This design was run with modified .lib files in place of the original ASAP7 PDK's. Gate delays, capacitances and power were changed (see the excerpt below), so these are not the results of the original ASAP7. The PDK's .lef, .gds and wire RC files are unchanged.

`src/rtl/wb_cp0_regfile.sv`:
```
// CP0 register file for the writeback stage: Status/Cause/EPC/Count/Compare,
// exception and eret redirect, and interrupt-pending generation.
module wb_cp0_regfile #(
   parameter logic [31:0] EX_ENTRY = 32'hBFC0_0380
) (
   input  logic        clk,
   input  logic        resetn,
   input  logic        cp0_we,
   input  logic [4:0]  cp0_rdc,
   input  logic [31:0] cp0_data,
   input  logic        ex_wb,
   input  logic        eret_flush,
   input  logic        branch_delay_wb,
   input  logic [31:0] pc,
   input  logic [4:0]  ex_code,
   input  logic [5:0]  ext_int,
   output logic [31:0] cp0_rdata,
   output logic [31:0] epc_out,
   output logic        flush,
   output logic [31:0] flush_pc,
   output logic        int_pending,
   output logic        status_exl
);

   logic        tick_q,    tick_d;
   logic [31:0] count_q,   count_d;
   logic [31:0] compare_q, compare_d;
   logic        ti_q,      ti_d;
   logic [5:0]  iphw_q,    iphw_d;
   logic [1:0]  ipsw_q,    ipsw_d;
   logic        bd_q,      bd_d;
   logic [4:0]  exccode_q, exccode_d;
   logic [31:0] epc_q,     epc_d;
   logic [7:0]  im_q,      im_d;
   logic        exl_q,     exl_d;
   logic        ie_q,      ie_d;

   logic        wr;
   logic [31:0] status_rd;
   logic [31:0] cause_rd;

   assign flush    = ex_wb | eret_flush;
   assign flush_pc = ex_wb ? EX_ENTRY : epc_q;
   assign wr       = cp0_we & ~flush;

   assign status_rd = {9'b0, 1'b1, 6'b0, im_q, 6'b0, exl_q, ie_q};
   assign cause_rd  = {bd_q, ti_q, 14'b0, iphw_q, ipsw_q, 1'b0, exccode_q, 2'b0};

   assign epc_out     = epc_q;
   assign status_exl  = exl_q;
   assign int_pending = (|({iphw_q, ipsw_q} & im_q)) & ie_q & ~exl_q;

   always_comb begin
      cp0_rdata = '0;
      case (cp0_rdc)
         5'd9:    cp0_rdata = count_q;
         5'd11:   cp0_rdata = compare_q;
         5'd12:   cp0_rdata = status_rd;
         5'd13:   cp0_rdata = cause_rd;
         5'd14:   cp0_rdata = epc_q;
         default: cp0_rdata = '0;
      endcase
   end

   always_comb begin
      tick_d    = ~tick_q;
      count_d   = tick_q ? count_q + 32'd1 : count_q;
      compare_d = compare_q;
      ti_d      = ti_q | (count_q == compare_q);
      iphw_d    = {ext_int[5] | ti_q, ext_int[4:0]};
      ipsw_d    = ipsw_q;
      bd_d      = bd_q;
      exccode_d = exccode_q;
      epc_d     = epc_q;
      im_d      = im_q;
      exl_d     = exl_q;
      ie_d      = ie_q;

      // Count/Compare writes live outside the flush priority chain below,
      // but still rely on wr, which is already gated by flush.
      if (wr && cp0_rdc == 5'd9)
         count_d = cp0_data;
      if (wr && cp0_rdc == 5'd11) begin
         compare_d = cp0_data;
         ti_d      = 1'b0;
      end

      if (ex_wb) begin
         exl_d     = 1'b1;
         exccode_d = ex_code;
         if (!exl_q) begin
            epc_d = branch_delay_wb ? pc - 32'd4 : pc;
            bd_d  = branch_delay_wb;
         end
      end else if (eret_flush) begin
         exl_d = 1'b0;
      end else if (wr) begin
         case (cp0_rdc)
            5'd12: begin
               im_d  = cp0_data[15:8];
               exl_d = cp0_data[1];
               ie_d  = cp0_data[0];
            end
            5'd13:   ipsw_d = cp0_data[9:8];
            5'd14:   epc_d  = cp0_data;
            default: ;
         endcase
      end
   end

   always_ff @(posedge clk) begin
      if (!resetn) begin
         tick_q    <= 1'b0;
         count_q   <= '0;
         compare_q <= '0;
         ti_q      <= 1'b0;
         iphw_q    <= '0;
         ipsw_q    <= '0;
         bd_q      <= 1'b0;
         exccode_q <= '0;
         epc_q     <= '0;
         im_q      <= '0;
         exl_q     <= 1'b0;
         ie_q      <= 1'b0;
      end else begin
         tick_q    <= tick_d;
         count_q   <= count_d;
         compare_q <= compare_d;
         ti_q      <= ti_d;
         iphw_q    <= iphw_d;
         ipsw_q    <= ipsw_d;
         bd_q      <= bd_d;
         exccode_q <= exccode_d;
         epc_q     <= epc_d;
         im_q      <= im_d;
         exl_q     <= exl_d;
         ie_q      <= ie_d;
      end
   end

endmodule

```
`config.mk`:
```
export PLATFORM = asap7
export DESIGN_NAME = wb_cp0_regfile
export DESIGN_NICKNAME = d
export VERILOG_FILES = /design/src/rtl/wb_cp0_regfile.sv
export SDC_FILE = /design/constraint.sdc
export NUM_CORES = 1
export LEC_CHECK = 0
export ABC_AREA = 0
export BC_NLDM_LIB_FILES = /design/modified/asap7sc7p5t_AO_RVT_FF_nldm_211120.lib /design/modified/asap7sc7p5t_INVBUF_RVT_FF_nldm_220122.lib /design/modified/asap7sc7p5t_OA_RVT_FF_nldm_211120.lib /design/modified/asap7sc7p5t_SIMPLE_RVT_FF_nldm_211120.lib /design/modified/asap7sc7p5t_SEQ_RVT_FF_nldm_220123.lib
export BUFFER_PORTS_ARGS = -buffer_cell BUFx4_ASAP7_75t_R
export CAP_MARGIN = 20
export CORE_ASPECT_RATIO = 0.5
export CORE_MARGIN = 0.5
export CORE_UTILIZATION = 60
export CORNER = BC
export DETAILED_ROUTE_END_ITERATION = 8
export PLACE_DENSITY = 0.87
export RECOVER_POWER = 100
export SETUP_SLACK_MARGIN = 20.0
export SYNTH_ARGS = -nofsm -noshare
export SYNTH_HDL_FRONTEND = slang
export SYNTH_SLANG_ARGS = --single-unit
export TNS_END_PERCENT = 1
```
`constraint.sdc`:
```
# times in ps, capacitances in fF
create_clock -name clk -period 740 [get_ports clk]
set_clock_uncertainty 5 [all_clocks]
set_input_delay 148 -clock clk [delete_from_list [all_inputs] [get_ports clk]]
set_output_delay 148 -clock clk [all_outputs]
set_load 10 [all_outputs]
```
`asap7_excerpts/config.mk`:
```
# Some lines of asap7/config.mk
# The design's config.mk overrides what is set with ?=.
export DONT_USE_CELLS          = *x1p*_ASAP7* *xp*_ASAP7*
export DONT_USE_CELLS          += SDF* ICG*
export MIN_ROUTING_LAYER       ?= M2
export MIN_CLK_ROUTING_LAYER   ?= M4
export MAX_ROUTING_LAYER       ?= M7
```
`asap7_excerpts/tech.lef`:
```
# Some lines of asap7/lef/asap7_tech_1x_201209.lef
LAYER M1
  TYPE ROUTING ;
  DIRECTION VERTICAL ;
  PITCH 0.036 ;
  WIDTH 0.018 ;
END M1
LAYER M2
  TYPE ROUTING ;
  DIRECTION HORIZONTAL ;
  WIDTH 0.018 ;
  PITCH 0.045 0.036 ;
END M2
LAYER M3
  TYPE ROUTING ;
  DIRECTION VERTICAL ;
  PITCH 0.036 ;
  WIDTH 0.018 ;
END M3
LAYER M4
  TYPE ROUTING ;
  DIRECTION HORIZONTAL ;
  PITCH 0.048 ;
  WIDTH 0.024 ;
END M4
LAYER M5
  TYPE ROUTING ;
  DIRECTION VERTICAL ;
  PITCH 0.048 ;
  WIDTH 0.024 ;
END M5
LAYER M6
  TYPE ROUTING ;
  DIRECTION HORIZONTAL ;
  PITCH 0.064 ;
  WIDTH 0.032 ;
END M6
LAYER M7
  TYPE ROUTING ;
  DIRECTION VERTICAL ;
  PITCH 0.064 ;
  WIDTH 0.032 ;
  TYPE ROUTING ;
  DIRECTION VERTICAL ;
END M7
# Some lines of asap7/lef/asap7sc7p5t_28_R_1x_220121a.lef
SITE asap7sc7p5t
  CLASS CORE ;
  SIZE 0.054 BY 0.270 ;
END asap7sc7p5t
```
`asap7_excerpts/setRC.tcl`:
```
# Some lines of asap7/setRC.tcl
# Resistance in kohm and capacitance in fF, per um of wire. Final timing uses extracted values instead.
set_layer_rc -layer M2 -resistance 4.62311E-02 -capacitance 1.84542E-01
set_layer_rc -layer M3 -resistance 3.63251E-02 -capacitance 1.53955E-01
set_layer_rc -layer M4 -resistance 2.03083E-02 -capacitance 1.89434E-01
set_layer_rc -layer M5 -resistance 1.93005E-02 -capacitance 1.71593E-01
set_layer_rc -layer M6 -resistance 1.18619E-02 -capacitance 1.76146E-01
set_layer_rc -layer M7 -resistance 1.25311E-02 -capacitance 1.47030E-01
set_wire_rc -signal -resistance 3.23151E-02 -capacitance 1.73323E-01
set_wire_rc -clock -resistance 5.13971E-02 -capacitance 1.44549E-01
```
`asap7_excerpts/modified/cells.lib`:
```
/* modified .lib (not the original values) */
/* An excerpt, not the whole library; the values are the modified ones that the flow read. Cells:
   for some kinds of gate, the type with the most total area after synthesis of run 1. It also
   covers part of the worst setup path after synthesis of run 1. Some of that path's arcs have their
   delay table, with only the index points near the path's slews and loads. Where several tables fit
   an arc's edges, the slowest sets its delay; tables that set no delay on this path are left out.
   Further tables are examples, with their first few index points only. All files have the units and
   conditions of the first. Everything else is left out. */
/* /design/modified/asap7sc7p5t_AO_RVT_FF_nldm_211120.lib (modified) */
library (asap7sc7p5t_AO_RVT_FF_nldm_211120) {
  delay_model : table_lookup;
  capacitive_load_unit (1,ff);
  leakage_power_unit : "1pW";
  time_unit : "1ps";
  voltage_unit : "1V";
  nom_voltage : 0.77;
  lu_table_template (delay_template_7x7_x1) {
    variable_1 : input_net_transition;
    variable_2 : total_output_net_capacitance;
  }
  cell (AO32x1_ASAP7_75t_R) {
    area : 0.11664;
    leakage_power () {
      value : 57.545;
    }
    pin (Y) {
      direction : output;
      function : "(A1 * A2 * A3) + (B1 * B2)";
      timing () {
        related_pin : "A1";
        timing_sense : positive_unate;
        timing_type : combinational;
        cell_rise (delay_template_7x7_x1) {
          index_1 ("5, 10, 20");
          index_2 ("0.72, 1.44");
          values ( \
            "24.0265, 27.8609", \
            "25.9665, 29.7925", \
            "29.8669, 33.6863" \
          );
        }
      }
    }
    pin (A1) {
      direction : input;
      capacitance : 0.528136;
    }
    pin (A2) {
      direction : input;
      capacitance : 0.44625;
    }
    pin (A3) {
      direction : input;
      capacitance : 0.491576;
    }
    pin (B1) {
      direction : input;
      capacitance : 0.461614;
    }
    pin (B2) {
      direction : input;
      capacitance : 0.420935;
    }
  }
}
/* /design/modified/asap7sc7p5t_INVBUF_RVT_FF_nldm_220122.lib (modified) */
library (asap7sc7p5t_INVBUF_RVT_FF_nldm_211120) {
  lu_table_template (delay_template_7x7_x1) {
    variable_1 : input_net_transition;
    variable_2 : total_output_net_capacitance;
  }
  cell (BUFx2_ASAP7_75t_R) {
    area : 0.0729;
    leakage_power () {
      value : 74.8016;
    }
    pin (Y) {
      direction : output;
      function : "A";
      timing () {
        related_pin : "A";
        timing_sense : positive_unate;
        timing_type : combinational;
        cell_fall (delay_template_7x7_x1) {
          index_1 ("10, 20, 40, 80");
          index_2 ("1.44, 2.88, 5.76, 11.52, 23.04, 46.08");
          values ( \
            "23.6018, 27.0748, 33.0191, 43.9148, 65.0683, 107.105", \
            "28.509, 31.9957, 37.9442, 48.7736, 69.9156, 111.98", \
            "35.9736, 39.6634, 45.8148, 56.7864, 77.9554, 119.986", \
            "46.3685, 50.3466, 56.6674, 67.9428, 89.0556, 131.019" \
          );
        }
      }
    }
    pin (A) {
      direction : input;
      capacitance : 0.68091;
    }
  }
  cell (BUFx6f_ASAP7_75t_R) {
    area : 0.1458;
    pin (Y) {
      direction : output;
      function : "A";
      timing () {
        related_pin : "A";
        timing_sense : positive_unate;
        timing_type : combinational;
        cell_rise (delay_template_7x7_x1) {
          index_1 ("5, 10");
          index_2 ("2.88, 5.76, 11.52");
          values ( \
            "17.552, 20.2189, 24.8308", \
            "20.0257, 22.6791, 27.251" \
          );
        }
      }
    }
    pin (A) {
      direction : input;
      capacitance : 1.57313;
    }
  }
  cell (INVx1_ASAP7_75t_R) {
    area : 0.04374;
    leakage_power () {
      value : 17.9389;
    }
    pin (Y) {
      direction : output;
      function : "!A";
      timing () {
        related_pin : "A";
        timing_sense : negative_unate;
        timing_type : combinational;
        cell_rise (delay_template_7x7_x1) {
          index_1 ("10, 20");
          index_2 ("5.76, 11.52");
          values ( \
            "26.2441, 45.8504", \
            "30.7813, 50.3252" \
          );
        }
      }
    }
    pin (A) {
      direction : input;
      capacitance : 0.642693;
    }
  }
  cell (INVx3_ASAP7_75t_R) {
    area : 0.0729;
    pin (Y) {
      direction : output;
      function : "!A";
      timing () {
        related_pin : "A";
        timing_sense : negative_unate;
        timing_type : combinational;
        cell_fall (delay_template_7x7_x1) {
          index_1 ("10, 20");
          index_2 ("1.44, 2.88, 5.76");
          values ( \
            "6.34815, 8.41562, 11.6986", \
            "7.8763, 10.7081, 15.0402" \
          );
        }
      }
    }
    pin (A) {
      direction : input;
      capacitance : 1.84188;
    }
  }
}
/* /design/modified/asap7sc7p5t_OA_RVT_FF_nldm_211120.lib (modified) */
library (asap7sc7p5t_OA_RVT_FF_nldm_211120) {
  lu_table_template (delay_template_7x7_x1) {
    variable_1 : input_net_transition;
    variable_2 : total_output_net_capacitance;
  }
  power_lut_template (power_template_7x7_x1) {
    variable_1 : input_transition_time;
    variable_2 : total_output_net_capacitance;
  }
  cell (OA211x2_ASAP7_75t_R) {
    area : 0.11664;
    leakage_power () {
      value : 58.2311;
    }
    pin (Y) {
      direction : output;
      function : "(A1 * B * C) + (A2 * B * C)";
      internal_power () {
        related_pin : "C";
        when : "(!A1 * A2 * B)";
        rise_power (power_template_7x7_x1) {
          index_1 ("5, 10, 20");
          index_2 ("1.44, 2.88, 5.76");
          values ( \
            "0.331363, 0.340026, 0.353359", \
            "0.32829, 0.33666, 0.350108", \
            "0.324476, 0.331547, 0.335671" \
          );
        }
      }
    }
    pin (A1) {
      direction : input;
      capacitance : 0.573636;
    }
    pin (A2) {
      direction : input;
      capacitance : 0.604644;
    }
    pin (B) {
      direction : input;
      capacitance : 0.463238;
    }
    pin (C) {
      direction : input;
      capacitance : 0.474097;
    }
  }
  cell (OA222x2_ASAP7_75t_R) {
    area : 0.17496;
    pin (Y) {
      direction : output;
      function : "(A1 * B1 * C1) + (A1 * B1 * C2) + (A1 * B2 * C1) + (A1 * B2 * C2) + (A2 * B1 * C1) + (A2 * B1 * C2) + (A2 * B2 * C1) + (A2 * B2 * C2)";
      timing () {
        related_pin : "C1";
        timing_sense : positive_unate;
        timing_type : combinational;
        when : "(A1 * A2 * B1 * B2 * !C2)";
        cell_fall (delay_template_7x7_x1) {
          index_1 ("20, 40, 80");
          index_2 ("1.44, 2.88");
          values ( \
            "53.7278, 59.0638", \
            "65.8918, 71.1883", \
            "83.8402, 89.5068" \
          );
        }
      }
    }
    pin (A1) {
      direction : input;
      capacitance : 0.692019;
    }
    pin (A2) {
      direction : input;
      capacitance : 0.645923;
    }
    pin (B1) {
      direction : input;
      capacitance : 0.644616;
    }
    pin (B2) {
      direction : input;
      capacitance : 0.596335;
    }
    pin (C1) {
      direction : input;
      capacitance : 0.648336;
    }
    pin (C2) {
      direction : input;
      capacitance : 0.612944;
    }
  }
}
/* /design/modified/asap7sc7p5t_SIMPLE_RVT_FF_nldm_211120.lib (modified) */
library (asap7sc7p5t_SIMPLE_RVT_FF_nldm_250407) {
  lu_table_template (delay_template_7x7) {
    variable_1 : input_net_transition;
    variable_2 : total_output_net_capacitance;
  }
  power_lut_template (power_template_7x7) {
    variable_1 : input_transition_time;
    variable_2 : total_output_net_capacitance;
  }
  cell (AND2x2_ASAP7_75t_R) {
    area : 0.08748;
    cell_leakage_power : 65.8004;
    leakage_power () {
      value : 65.8004;
    }
    pin (Y) {
      direction : output;
      function : "(A * B)";
      timing () {
        related_pin : "A";
        timing_sense : positive_unate;
        timing_type : combinational;
        cell_rise (delay_template_7x7) {
          index_1 ("5, 10");
          index_2 ("1.44, 2.88, 5.76");
          values ( \
            "21.8431, 25.5833, 32.0351", \
            "23.3011, 27.0377, 33.481" \
          );
        }
      }
    }
    pin (A) {
      direction : input;
      capacitance : 0.712564;
    }
    pin (B) {
      direction : input;
      capacitance : 0.727034;
    }
  }
  cell (NAND2x1_ASAP7_75t_R) {
    area : 0.08748;
    cell_leakage_power : 64.2601;
    leakage_power () {
      value : 64.2601;
    }
    pin (Y) {
      direction : output;
      function : "(!A) + (!B)";
      timing () {
        related_pin : "A";
        timing_sense : negative_unate;
        timing_type : combinational;
        cell_rise (delay_template_7x7) {
          index_1 ("5, 10");
          index_2 ("0.72, 1.44");
          values ( \
            "10.6243, 13.3674", \
            "12.8698, 15.6292" \
          );
        }
      }
      internal_power () {
        related_pin : "B";
        rise_power (power_template_7x7) {
          index_1 ("5, 10");
          index_2 ("0.72, 1.44, 2.88");
          values ( \
            "0.230503, 0.252014, 0.271697", \
            "0.210232, 0.228896, 0.250604" \
          );
        }
      }
    }
    pin (A) {
      direction : input;
      capacitance : 1.19767;
    }
    pin (B) {
      direction : input;
      capacitance : 1.19941;
    }
  }
  cell (NOR2x1_ASAP7_75t_R) {
    area : 0.08748;
    cell_leakage_power : 33.4872;
    leakage_power () {
      value : 33.4872;
    }
    pin (Y) {
      direction : output;
      function : "(!A * !B)";
      timing () {
        related_pin : "A";
        timing_sense : negative_unate;
        timing_type : combinational;
        cell_rise (delay_template_7x7) {
          index_1 ("5, 10, 20");
          index_2 ("0.72, 1.44");
          values ( \
            "10.2966, 13.1634", \
            "12.1461, 15.1044", \
            "14.5289, 18.0559" \
          );
        }
      }
    }
    pin (A) {
      direction : input;
      capacitance : 0.936918;
    }
    pin (B) {
      direction : input;
      capacitance : 0.949603;
    }
  }
  cell (OR3x1_ASAP7_75t_R) {
    area : 0.08748;
    cell_leakage_power : 37.1314;
    leakage_power () {
      value : 37.1314;
    }
    pin (Y) {
      direction : output;
      function : "(A) + (B) + (C)";
    }
    pin (A) {
      direction : input;
      capacitance : 0.588326;
    }
    pin (B) {
      direction : input;
      capacitance : 0.551868;
    }
    pin (C) {
      direction : input;
      capacitance : 0.581641;
    }
  }
  cell (OR5x1_ASAP7_75t_R) {
    area : 0.11664;
    pin (Y) {
      direction : output;
      function : "(A) + (B) + (C) + (D) + (E)";
      timing () {
        related_pin : "C";
        timing_sense : positive_unate;
        timing_type : combinational;
        cell_fall (delay_template_7x7) {
          index_1 ("10, 20");
          index_2 ("0.72, 1.44");
          values ( \
            "35.895, 39.6135", \
            "37.9947, 41.71" \
          );
        }
      }
    }
    pin (A) {
      direction : input;
      capacitance : 0.510606;
    }
    pin (B) {
      direction : input;
      capacitance : 0.47023;
    }
    pin (C) {
      direction : input;
      capacitance : 0.468427;
    }
    pin (D) {
      direction : input;
      capacitance : 0.468792;
    }
    pin (E) {
      direction : input;
      capacitance : 0.505484;
    }
  }
  cell (XNOR2x2_ASAP7_75t_R) {
    area : 0.16038;
    cell_leakage_power : 142.016;
    leakage_power () {
      value : 142.016;
    }
    pin (Y) {
      direction : output;
      function : "(A * B) + (!A * !B)";
      timing () {
        related_pin : "A";
        timing_sense : non_unate;
        timing_type : combinational;
        cell_rise (delay_template_7x7) {
          index_1 ("5, 10, 20");
          index_2 ("1.44, 2.88, 5.76");
          values ( \
            "24.675, 27.3732, 32.2175", \
            "26.0499, 28.7546, 33.5939", \
            "28.4564, 31.1575, 36.0094" \
          );
        }
      }
    }
    pin (A) {
      direction : input;
      capacitance : 1.23375;
    }
    pin (B) {
      direction : input;
      capacitance : 1.15635;
    }
  }
}
/* /design/modified/asap7sc7p5t_SEQ_RVT_FF_nldm_220123.lib (modified) */
library (asap7sc7p5t_SEQ_RVT_FF_nldm_220123) {
  lu_table_template (delay_template_7x7) {
    variable_1 : input_net_transition;
    variable_2 : total_output_net_capacitance;
  }
  power_lut_template (passive_power_template_7x1) {
    variable_1 : input_transition_time;
  }
  cell (DFFHQNx1_ASAP7_75t_R) {
    area : 0.2916;
    leakage_power () {
      value : 73.842;
    }
    pin (QN) {
      direction : output;
      function : "IQN";
      timing () {
        related_pin : "CLK";
        timing_sense : non_unate;
        timing_type : rising_edge;
        cell_rise (delay_template_7x7) {
          index_1 ("5, 10, 20");
          index_2 ("0.72, 1.44");
          values ( \
            "60.7588, 66.7552", \
            "63.59, 69.5147", \
            "68.2051, 74.205" \
          );
        }
      }
    }
    pin (CLK) {
      direction : input;
      capacitance : 0.51157;
      internal_power () {
        when : "(!D * !QN)";
        fall_power (passive_power_template_7x1) {
          index_1 ("5, 10");
          values ( \
            "1.10221, 1.09331" \
          );
        }
      }
    }
    pin (D) {
      direction : input;
      capacitance : 0.608923;
    }
    ff (IQN,IQNN) {
      clocked_on : "CLK";
      next_state : "!D";
    }
  }
}
```
Results with the modified .lib:
== Word-level counts from Yosys, hierarchy flattened ==
Cells that the tools add are included.

* Bitwise logic cells: 13
* Divide/modulo/power cells: 0
* Eq/ne operators: 8
* Multipliers: 0
* Muxes and demuxes: 14
* Reductions and logical operators: 14
* Shifts and indexed selects: 0
* Add/subtract/negate cells: 2
* Magnitude comparators: 0

{| class="wikitable"
|+ Operators by type and width
! kind !! count
|-
| 2-to-1 mux 32 bit || 9
|-
| case mux 32 bit (5 select lines) || 1
|-
| adder 32 x 1 -> 32 bit, second input constant || 1
|-
| == test 32 bit || 1
|-
| subtractor 32 x 3 -> 32 bit, second input constant || 1
|-
| == test 5 x 4 -> 1 bit, second input constant || 5
|-
| AND reduction 4 bit || 3
|-
| bitwise AND 8 bit || 1
|-
| OR reduction 8 bit || 1
|-
| inverter 1 bit || 6
|-
| nonzero test 2 bit || 3
|-
| nonzero test 3 bit || 2
|-
| 2-to-1 mux 1 bit || 4
|-
| inequality test 2 bit, second input constant || 2
|-
| AND reduction 2 bit || 2
|-
| bitwise AND 1 bit || 3
|-
| bitwise OR 1 bit || 3
|-
| logical AND 1 bit || 2
|-
| OR reduction 2 bit || 1
|}

* Memory bits (read-only): 0
* Output and inout bits: 99
* Latch bits: 0
* RAM bits: 0
* Memories: 0
* Register bits: 122

== Longest topological paths before layout ==
Gate-level depths: netlist of run 1.

* Depth after elaboration: 6
* Gate-level depth with buffers: 10

== Worst setup path after synthesis of run 1 ==
OpenSTA, ideal clock, no wires.

* Path type: input to output
* Start: in cp0_rdc[0]
* End: out cp0_rdata[28]
* Data arrival time: 411.8 ps
* Stages: 7
* Buffers on the path: 3
* Path slack: 175.2 ps
* Cell sequence: BUFx6f -> INVx3 -> OR5x1 -> BUFx2 -> BUFx2 -> OA222x2 -> INVx1

* Longest elaborated chain between the ends: 2

{| class="wikitable"
|+ Ends and longest elaborated chain
! what !! RTL line !! RTL
|-
| start, declared || 9 || <nowiki>input logic [4:0] cp0_rdc,</nowiki>
|-
| == test 5 x 4 -> 1 bit || 55 || <nowiki>case (cp0_rdc)</nowiki>
|-
| case mux 32 bit (5 select lines) (*) || 55 ||
|-
| end, declared || 17 || <nowiki>output logic [31:0] cp0_rdata,</nowiki>
|}

Mark *: on every way between the ends. The rest lies on a longest branch, timed or not.

== Worst setup path in the final report of run 1 ==
* Start: in cp0_rdc[0]
* End: out cp0_rdata[6]

Same word-level chain as after synthesis.

== Cells and area after synthesis of run 1, for the excerpt's cell types ==
{| class="wikitable"
|+ Cells by type
! cell !! count !! area (sq um)
|-
| DFFHQNx1 || 122 || 35.575
|-
| OA211x2 || 86 || 10.031
|-
| NAND2x1 || 101 || 8.835
|-
| XNOR2x2 || 53 || 8.500
|-
| OR3x1 || 57 || 4.986
|-
| BUFx2 || 57 || 4.155
|-
| OA222x2 || 23 || 4.024
|-
| INVx1 || 81 || 3.543
|-
| AND2x2 || 39 || 3.412
|-
| NOR2x1 || 31 || 2.712
|-
| AO32x1 || 23 || 2.683
|-
| OR5x1 || 10 || 1.166
|-
| BUFx6f || 2 || 0.292
|-
| INVx3 || 1 || 0.073
|-
| other types (18) || 225 || 23.722
|-
| total || 911 || 113.709
|}

== Cell delays on the worst setup path before layout of run 1 ==
OpenSTA, ideal clock, no wires.

* Path type: input to output
* Input arrival: 148.0 ps

{| class="wikitable"
|+ Arcs
! cell !! pins !! edge in and out !! slew at the input (ps) !! load (fF) !! cell delay (ps) !! arrival at the output (ps)
|-
| BUFx6f || A -> Y || rise -> rise || 0.0 || 8.97 || 20.3 || 168.3
|-
| INVx3 || A -> Y || rise -> fall || 19.3 || 3.90 || 12.1 || 180.4
|-
| OR5x1 || C -> Y || fall -> fall || 14.4 || 0.68 || 36.6 || 217.0
|-
| BUFx2 || A -> Y || fall -> fall || 13.0 || 3.89 || 30.6 || 247.7
|-
| BUFx2 || A -> Y || fall -> fall || 20.3 || 12.60 || 50.9 || 298.5
|-
| OA222x2 || C1 -> Y || fall -> fall || 53.2 || 0.64 || 68.8 || 367.4
|-
| INVx1 || A -> Y || fall -> rise || 18.4 || 10.00 || 44.4 || 411.8
|}

* Data arrival time: 411.8 ps
* Required time: 587.0 ps
* Path slack: 175.2 ps

Results with the modified .lib:
==> results of run 1 <==
-- routing by layer --
| layer | GRT usage, % | up-vias | share of wire (%) |
|---|---|---|---|
| M2 | 44.4 | 5053 | 36 |
| M1 | - | 3545 | - |
| M6 | 0 | 0 | 0 |
| M3 | 27.4 | 1079 | 40 |
| M7 | 0 | - | 0 |
| M5 | 4.33 | 0 | 3.5 |
| M4 | 9.07 | 142 | 21 |
-- critical path: stages --
cell     delay (ps)
BUFx2            50
INVx1            40
OR5x1            83
BUFx2            62
OA222x2          68
OAI21x1          17
BUFx4            54
-- cells by family (layout without fill, tap and decap cells) --
kind of cell / Yosys count / in the layout / synth area share (%)
AOI/OAI and AO/OA: 233 / 233 / 24.6
DFF: 122 / 122 / 31.3
and+or+nand+nor: 339 / 339 / 27.0
buffers and inverters: 153 / 308 / 8.07
xor gates and xnor gates: 64 / 64 / 9.03
-- state kept, by name, summed over array words and instances, names as in the netlist --
register and count:
ipsw_q 2, ie_q 1, im_q 8, ti_q 1, epc_out 32, tick_q 1
status_exl 1, count_q 32, compare_q 32, bd_q 1, exccode_q 5, iphw_q 6
-- where the power goes --
group | leakage, nW | switching, mW | internal (mW)
sequential | 9.77 | 0.0137 | 0.389
combinational | 50.0 | 0.0800 | 0.0726
clock | 4.35 | 0.123 | 0.219
total | 64.1 | 0.217 | 0.681
-- Yosys cell counts (all sizes together) --
cell and instances:
AND2 39, AND3 32, AND4 9, AND5 4
AO21 29, AO22 3, AO221 7, AO32 23
AOI21 1, BUF 71, DFFHQN 122, INV 82
NAND2 101, NOR2 31, NOR3 1, OA21 23
OA211 86, OA22 1, OA222 23, OAI21 23
OAI22 14, OR2 28, OR3 57, OR4 27
OR5 10, XNOR2 53, XOR2 11
-- path summary, 6_finish.rpt --
check,from,endpoint
setup / recovery,cp0_rdc[0],cp0_rdata[6]
setup reg to reg,status_exl,epc_out[24]
hold reg to reg,epc_out[24],epc_out[24]
hold / removal,ext_int[0],iphw_q[0]
-- layout make-up --
cell class	instances	area [um2]
inverter	82	3.60
clock buffer	25	5.00
timing repair buffer	194	19.6
multi-input combinational	636	69.0
sequential	122	35.6
tap	70	2.04
fill	911	47.8
clock inverter	7	0.598
-- stage by stage --
stage          hold slack (ps)  util, %  setup WS, ps  power (mW)
3_3_place_gp              80.4     71.0           109       0.566
6_report                  56.5     73.9          59.5       0.898
3_5_place_dp              80.3     71.0           109       0.566
4_1_cts                   54.6     74.0           107       0.893
2_1_floorplan             72.8        -           175       0.514
5_1_grt                   52.1     73.9          54.3       0.908
==> out/results.ini, run 1 <==
[drt]
viasPerCell = 8.64
drc = 0
drt_iter0_markers = 328
wl_m2_um = 1120
wl_m3_um = 1250
routed_wl_um = 3130
ant_nets = 0
wl_per_cell_um = 2.75
drtPass1Iterations = 4
route.m4.wl_um = 655
routed-via-count = 9819

[cells_and_area]
drive_gt1_share_pct = 46.2
final_cell_area_um2 = 135
area_delta_synth_final_pct = 19.1
diodes = 0
fin_cells = 1136
layout_commonest_cell = BUFx4
layout_common_cells = BUFx4, DFFHQNx1, NAND2x1, OA211x2, INVx1
layout.nets = 1139

[logic_synthesis]
yosysTopAreaCellShare_pct = 31.3
yosys_warnings = 1
syn-cell-area_um2 = 114
synth_area_leaders = DFFHQNx1, OA211x2, NAND2x1, XNOR2x2, OR3x1
ys_ff_latch = 122
synth.distinct_cells = 32
yosysTopAreaCell = DFFHQNx1
syn-num-nets = 997
synth_cells = 911
synth_area_per_cell_um2 = 0.125
synth-seq-area-share_pct = 31.3

[timing]
worstMarginPinSlew_ps = 484
setup-tns-final_ps = 0
hold_viol_final = 0
report.final.slew_viol_count = 119
rsz0062_at_grt = false
post-route-period-util_pct = 92.0
setup_viol = 0
fmax_ghz = 1.47
slew_headroom_pct = -51.3
min_period_ps = 681

[min_path]
hold_class = in -> reg
hold_depth = 2

[outcome]
status = complete, but fails checks
violations = slew limit

[clock_network]
post-cts-setup-buffers = 0
numCtsBuffers = 17
cts.reportedPaths.clkPinSlew_ps = 19
cts.path.max_buffers = 2
cts_max_level = 4
cts_root_buffer = BUFx4
clock_latency_ps = 111
post_cts_resized = 0
cts_hold_buf = 0
cts_sinks = 122
cts_tree = done

[placement]
hpwl_um = 2330
dp_cells = 1104
gp_congestion = 0.622
placed_cell_area_um2 = 130
portBuffers = 184

[die]
dieArea_um2 = 220
die_h_um = 10.7
rows = 35
die_w_um = 20.5
initial_core_util_pct = 62.1
core-area_um2 = 183
ios = 185

[global_route]
grt_util_all_layers_pct = 17.2
grt_first_pass_wirelength_um = 4570
grt_pass1_vias = 8403
grt_overflow = 0
grt_max_degree = 119

[power]
p_per_area_nw_per_um2 = 6630
ir_worst_vdd_mv = 2.26
leakage_nw = 64.1

[critical_path]
startpoint_type = primary input
regToRegSetupSlack_ps = 257
reg2reg_depth = 6
crit_arrival_ps = 528
worstPathRequired_ps = 587
path_max_fanout = 17
crit_path_end_kind = output port
crit_type = in -> out

[run]
maxCapViolCount = 0

Note: power is estimated with default switching activity, not from simulation.
==> run 2: changes to the inputs <==
==> constraint.sdc (replaced) <==
# times in ps, capacitances in fF
create_clock -name clk -period 740 [get_ports clk]
set_clock_uncertainty 5 [all_clocks]
set_input_delay 74 -clock clk [delete_from_list [all_inputs] [get_ports clk]]
set_output_delay 74 -clock clk [all_outputs]
set_load 10 [all_outputs]
Results with the modified .lib:
==> out/results.ini, run 2 (same netlist as run 1, synthesis figures left out) <==
[outcome]
status = complete, but fails checks
violations = slew limit

[timing]
hold_viol_final = 0  ; unchanged
rsz0062_at_grt = false
post-route-period-util_pct = 85.2  ; -6.8 points
report.final.slew_viol_count = 153  ; +29%
fmax_ghz = 1.59  ; +8.0%
hold_ws_ps = 1.46  ; -55.0 ps
min_period_ps = 630  ; -50.2 ps
setup_viol = 0  ; unchanged
setup-tns-final_ps = 0  ; unchanged
worstMarginPinSlew_ps = 433  ; -51.0 ps
slew_headroom_pct = -35.3  ; +16 points

[drt]
routed-via-count = 9834  ; +0.15%
wl_per_cell_um = 2.73  ; -0.85%
drt_iter0_markers = 347  ; +5.8%
viasPerCell = 8.62  ; -0.29%
drtPass1Iterations = 4  ; unchanged
drc = 0  ; unchanged
ant_nets = 0  ; unchanged
routed_wl_um = 3110  ; -0.42%

[die]
ios = 185  ; unchanged
die_w_um = 20.5  ; unchanged
initial_core_util_pct = 62.1  ; unchanged
core-area_um2 = 183  ; unchanged
die_h_um = 10.7  ; unchanged
rows = 35  ; unchanged
dieArea_um2 = 220  ; unchanged

[critical_path]
startpoint_type = primary input
cp_num_buf_inv = 4  ; unchanged
regToRegEndpoint = epc_out[14]
crit_arrival_ps = 551  ; +24 ps
crit_type = in -> out
r2r_start = status_exl
worstPathRequired_ps = 661  ; +74 ps
max_stage_delay_ps = 169  ; +86 ps
crit_cells = 5  ; -2
critPathSlowestCell = INVx1
path_max_fanout = 41  ; +24
crit_path_end_kind = output port
path_cells = BUFx2 > BUFx3 > INVx1 > NAND2x1 > BUFx4
reg2reg_depth = 5  ; -1
regToRegSetupSlack_ps = 218  ; -39 ps
critPathTopFamily = buffers and inverters

[placement]
gp_congestion = 0.627  ; +0.82%
hpwl_um = 2330  ; +0.11%
placed_cell_area_um2 = 130  ; -0.11%
portBuffers = 184  ; unchanged
dp_cells = 1103  ; -0.091%

[global_route]
gr-max-usage-layer = M2
grt_util_all_layers_pct = 17.2  ; about the same
grt_pass1_vias = 8714  ; +3.7%
m2_usage_pct = 42.2  ; -2.2 points
grtUsagem4_pct = 10.5  ; +1.4 points
grt_overflow = 0  ; unchanged
grt_first_pass_wirelength_um = 4630  ; +1.4%
m3_usage_pct = 28.3  ; +0.85 points
grt_max_degree = 111  ; -6.7%

[power]
p_int_mw = 0.660  ; -3.1%
power_frac_comb_pct = 18.0  ; +1.0 points
p_per_area_nw_per_um2 = 6390  ; -3.6%
sw_frac_of_total_pct = 23.5  ; -0.61 points
pwr-share-clk_pct = 35.5  ; -2.7 points
p_total_mw = 0.863  ; -3.9%
power.switching_mw = 0.203  ; -6.3%
ir_worst_vdd_mv = 2.38  ; +5.4%
leakage_nw = 63.3  ; -1.3%
seqPwrFrac_pct = 46.5  ; +1.7 points

[cells_and_area]
layout_common_cells = BUFx4, DFFHQNx1, NAND2x1, OA211x2, INVx1
area_delta_synth_final_pct = 18.7
diodes = 0  ; unchanged
final_cell_area_um2 = 135  ; -0.27%
drive_gt1_share_pct = 46.0  ; -0.12 points
layout.nets = 1146  ; +0.61%
layout_commonest_cell = BUFx4
fin_cells = 1141  ; +0.44%

[min_path]
hold_depth = 3  ; +1
min_to = iphw_q[0]
hold_class = in -> reg
min_from = ext_int[0]

[run]
maxCapViolCount = 0  ; unchanged

[clock_network]
cts_max_level = 4  ; unchanged
cts.reportedPaths.clkPinSlew_ps = 18  ; about the same
post-cts-setup-buffers = 0  ; unchanged
numCtsBuffers = 17  ; unchanged
cts_root_buffer = BUFx4
clock_latency_ps = 111  ; about the same
cts.path.max_buffers = 2  ; unchanged
cts_sinks = 122  ; unchanged
cts_tree = done

-- run 2: repair_timing --
action	4_1_cts	5_1_grt
resized for setup	0	0
endpoints found under the hold margin	8	0
hold buffers	8	0
-- run 2: worst max path at each step --
stage,from,end,slack [ps]
after floorplan,cp0_rdc[0],cp0_rdata[28],323
after global placement,cp0_rdc[0],cp0_rdata[31],204
after detailed placement,cp0_rdc[0],cp0_rdata[4],200
after CTS,cp0_rdc[0],cp0_rdata[2],199
after global routing,ex_wb,flush_pc[22],97
final,ex_wb,flush_pc[22],110
-- run 2: final cells by class --
type	count	area, um2
multi-input combinational	636	68.9
fill	917	48.2
sequential	122	35.6
timing repair buffer	201	20.0
clock buffer	24	4.48
inverter	82	3.59
tap	70	2.04
clock inverter	6	0.408
-- run 2: worst register-to-register path, stage delays in order (launching register included) --
cell	delay, ps
DFFHQNx1	119
NAND2x1	76
OAI21x1	88
BUFx2	83
OA211x2	100
AO32x1	45
-- run 2: power by group through the flow --
stage               Combinational (mW)  Sequential [mW]  Clock, mW
finish                           0.155            0.401      0.306
global route                     0.159            0.401      0.313
CTS                              0.152            0.401      0.305
detailed placement               0.151            0.415          0
global placement                 0.150            0.415          0
floorplan                        0.102            0.412          0
-- run 2: metrics by stage --
step / util, % / setup slack (ps)
2_1_floorplan: - / 323
3_3_place_gp: 70.9 / 204
3_5_place_dp: 70.9 / 200
4_1_cts: 73.9 / 199
5_1_grt: 73.7 / 96.8
6_report: 73.7 / 110
-- run 2: layer usage --
metal	routed length (um)	vias to the layer above
M7	0	-
M6	0	0
M5	116	0
M4	678	153
M3	1240	1092
M2	1080	5032
M1	-	3557
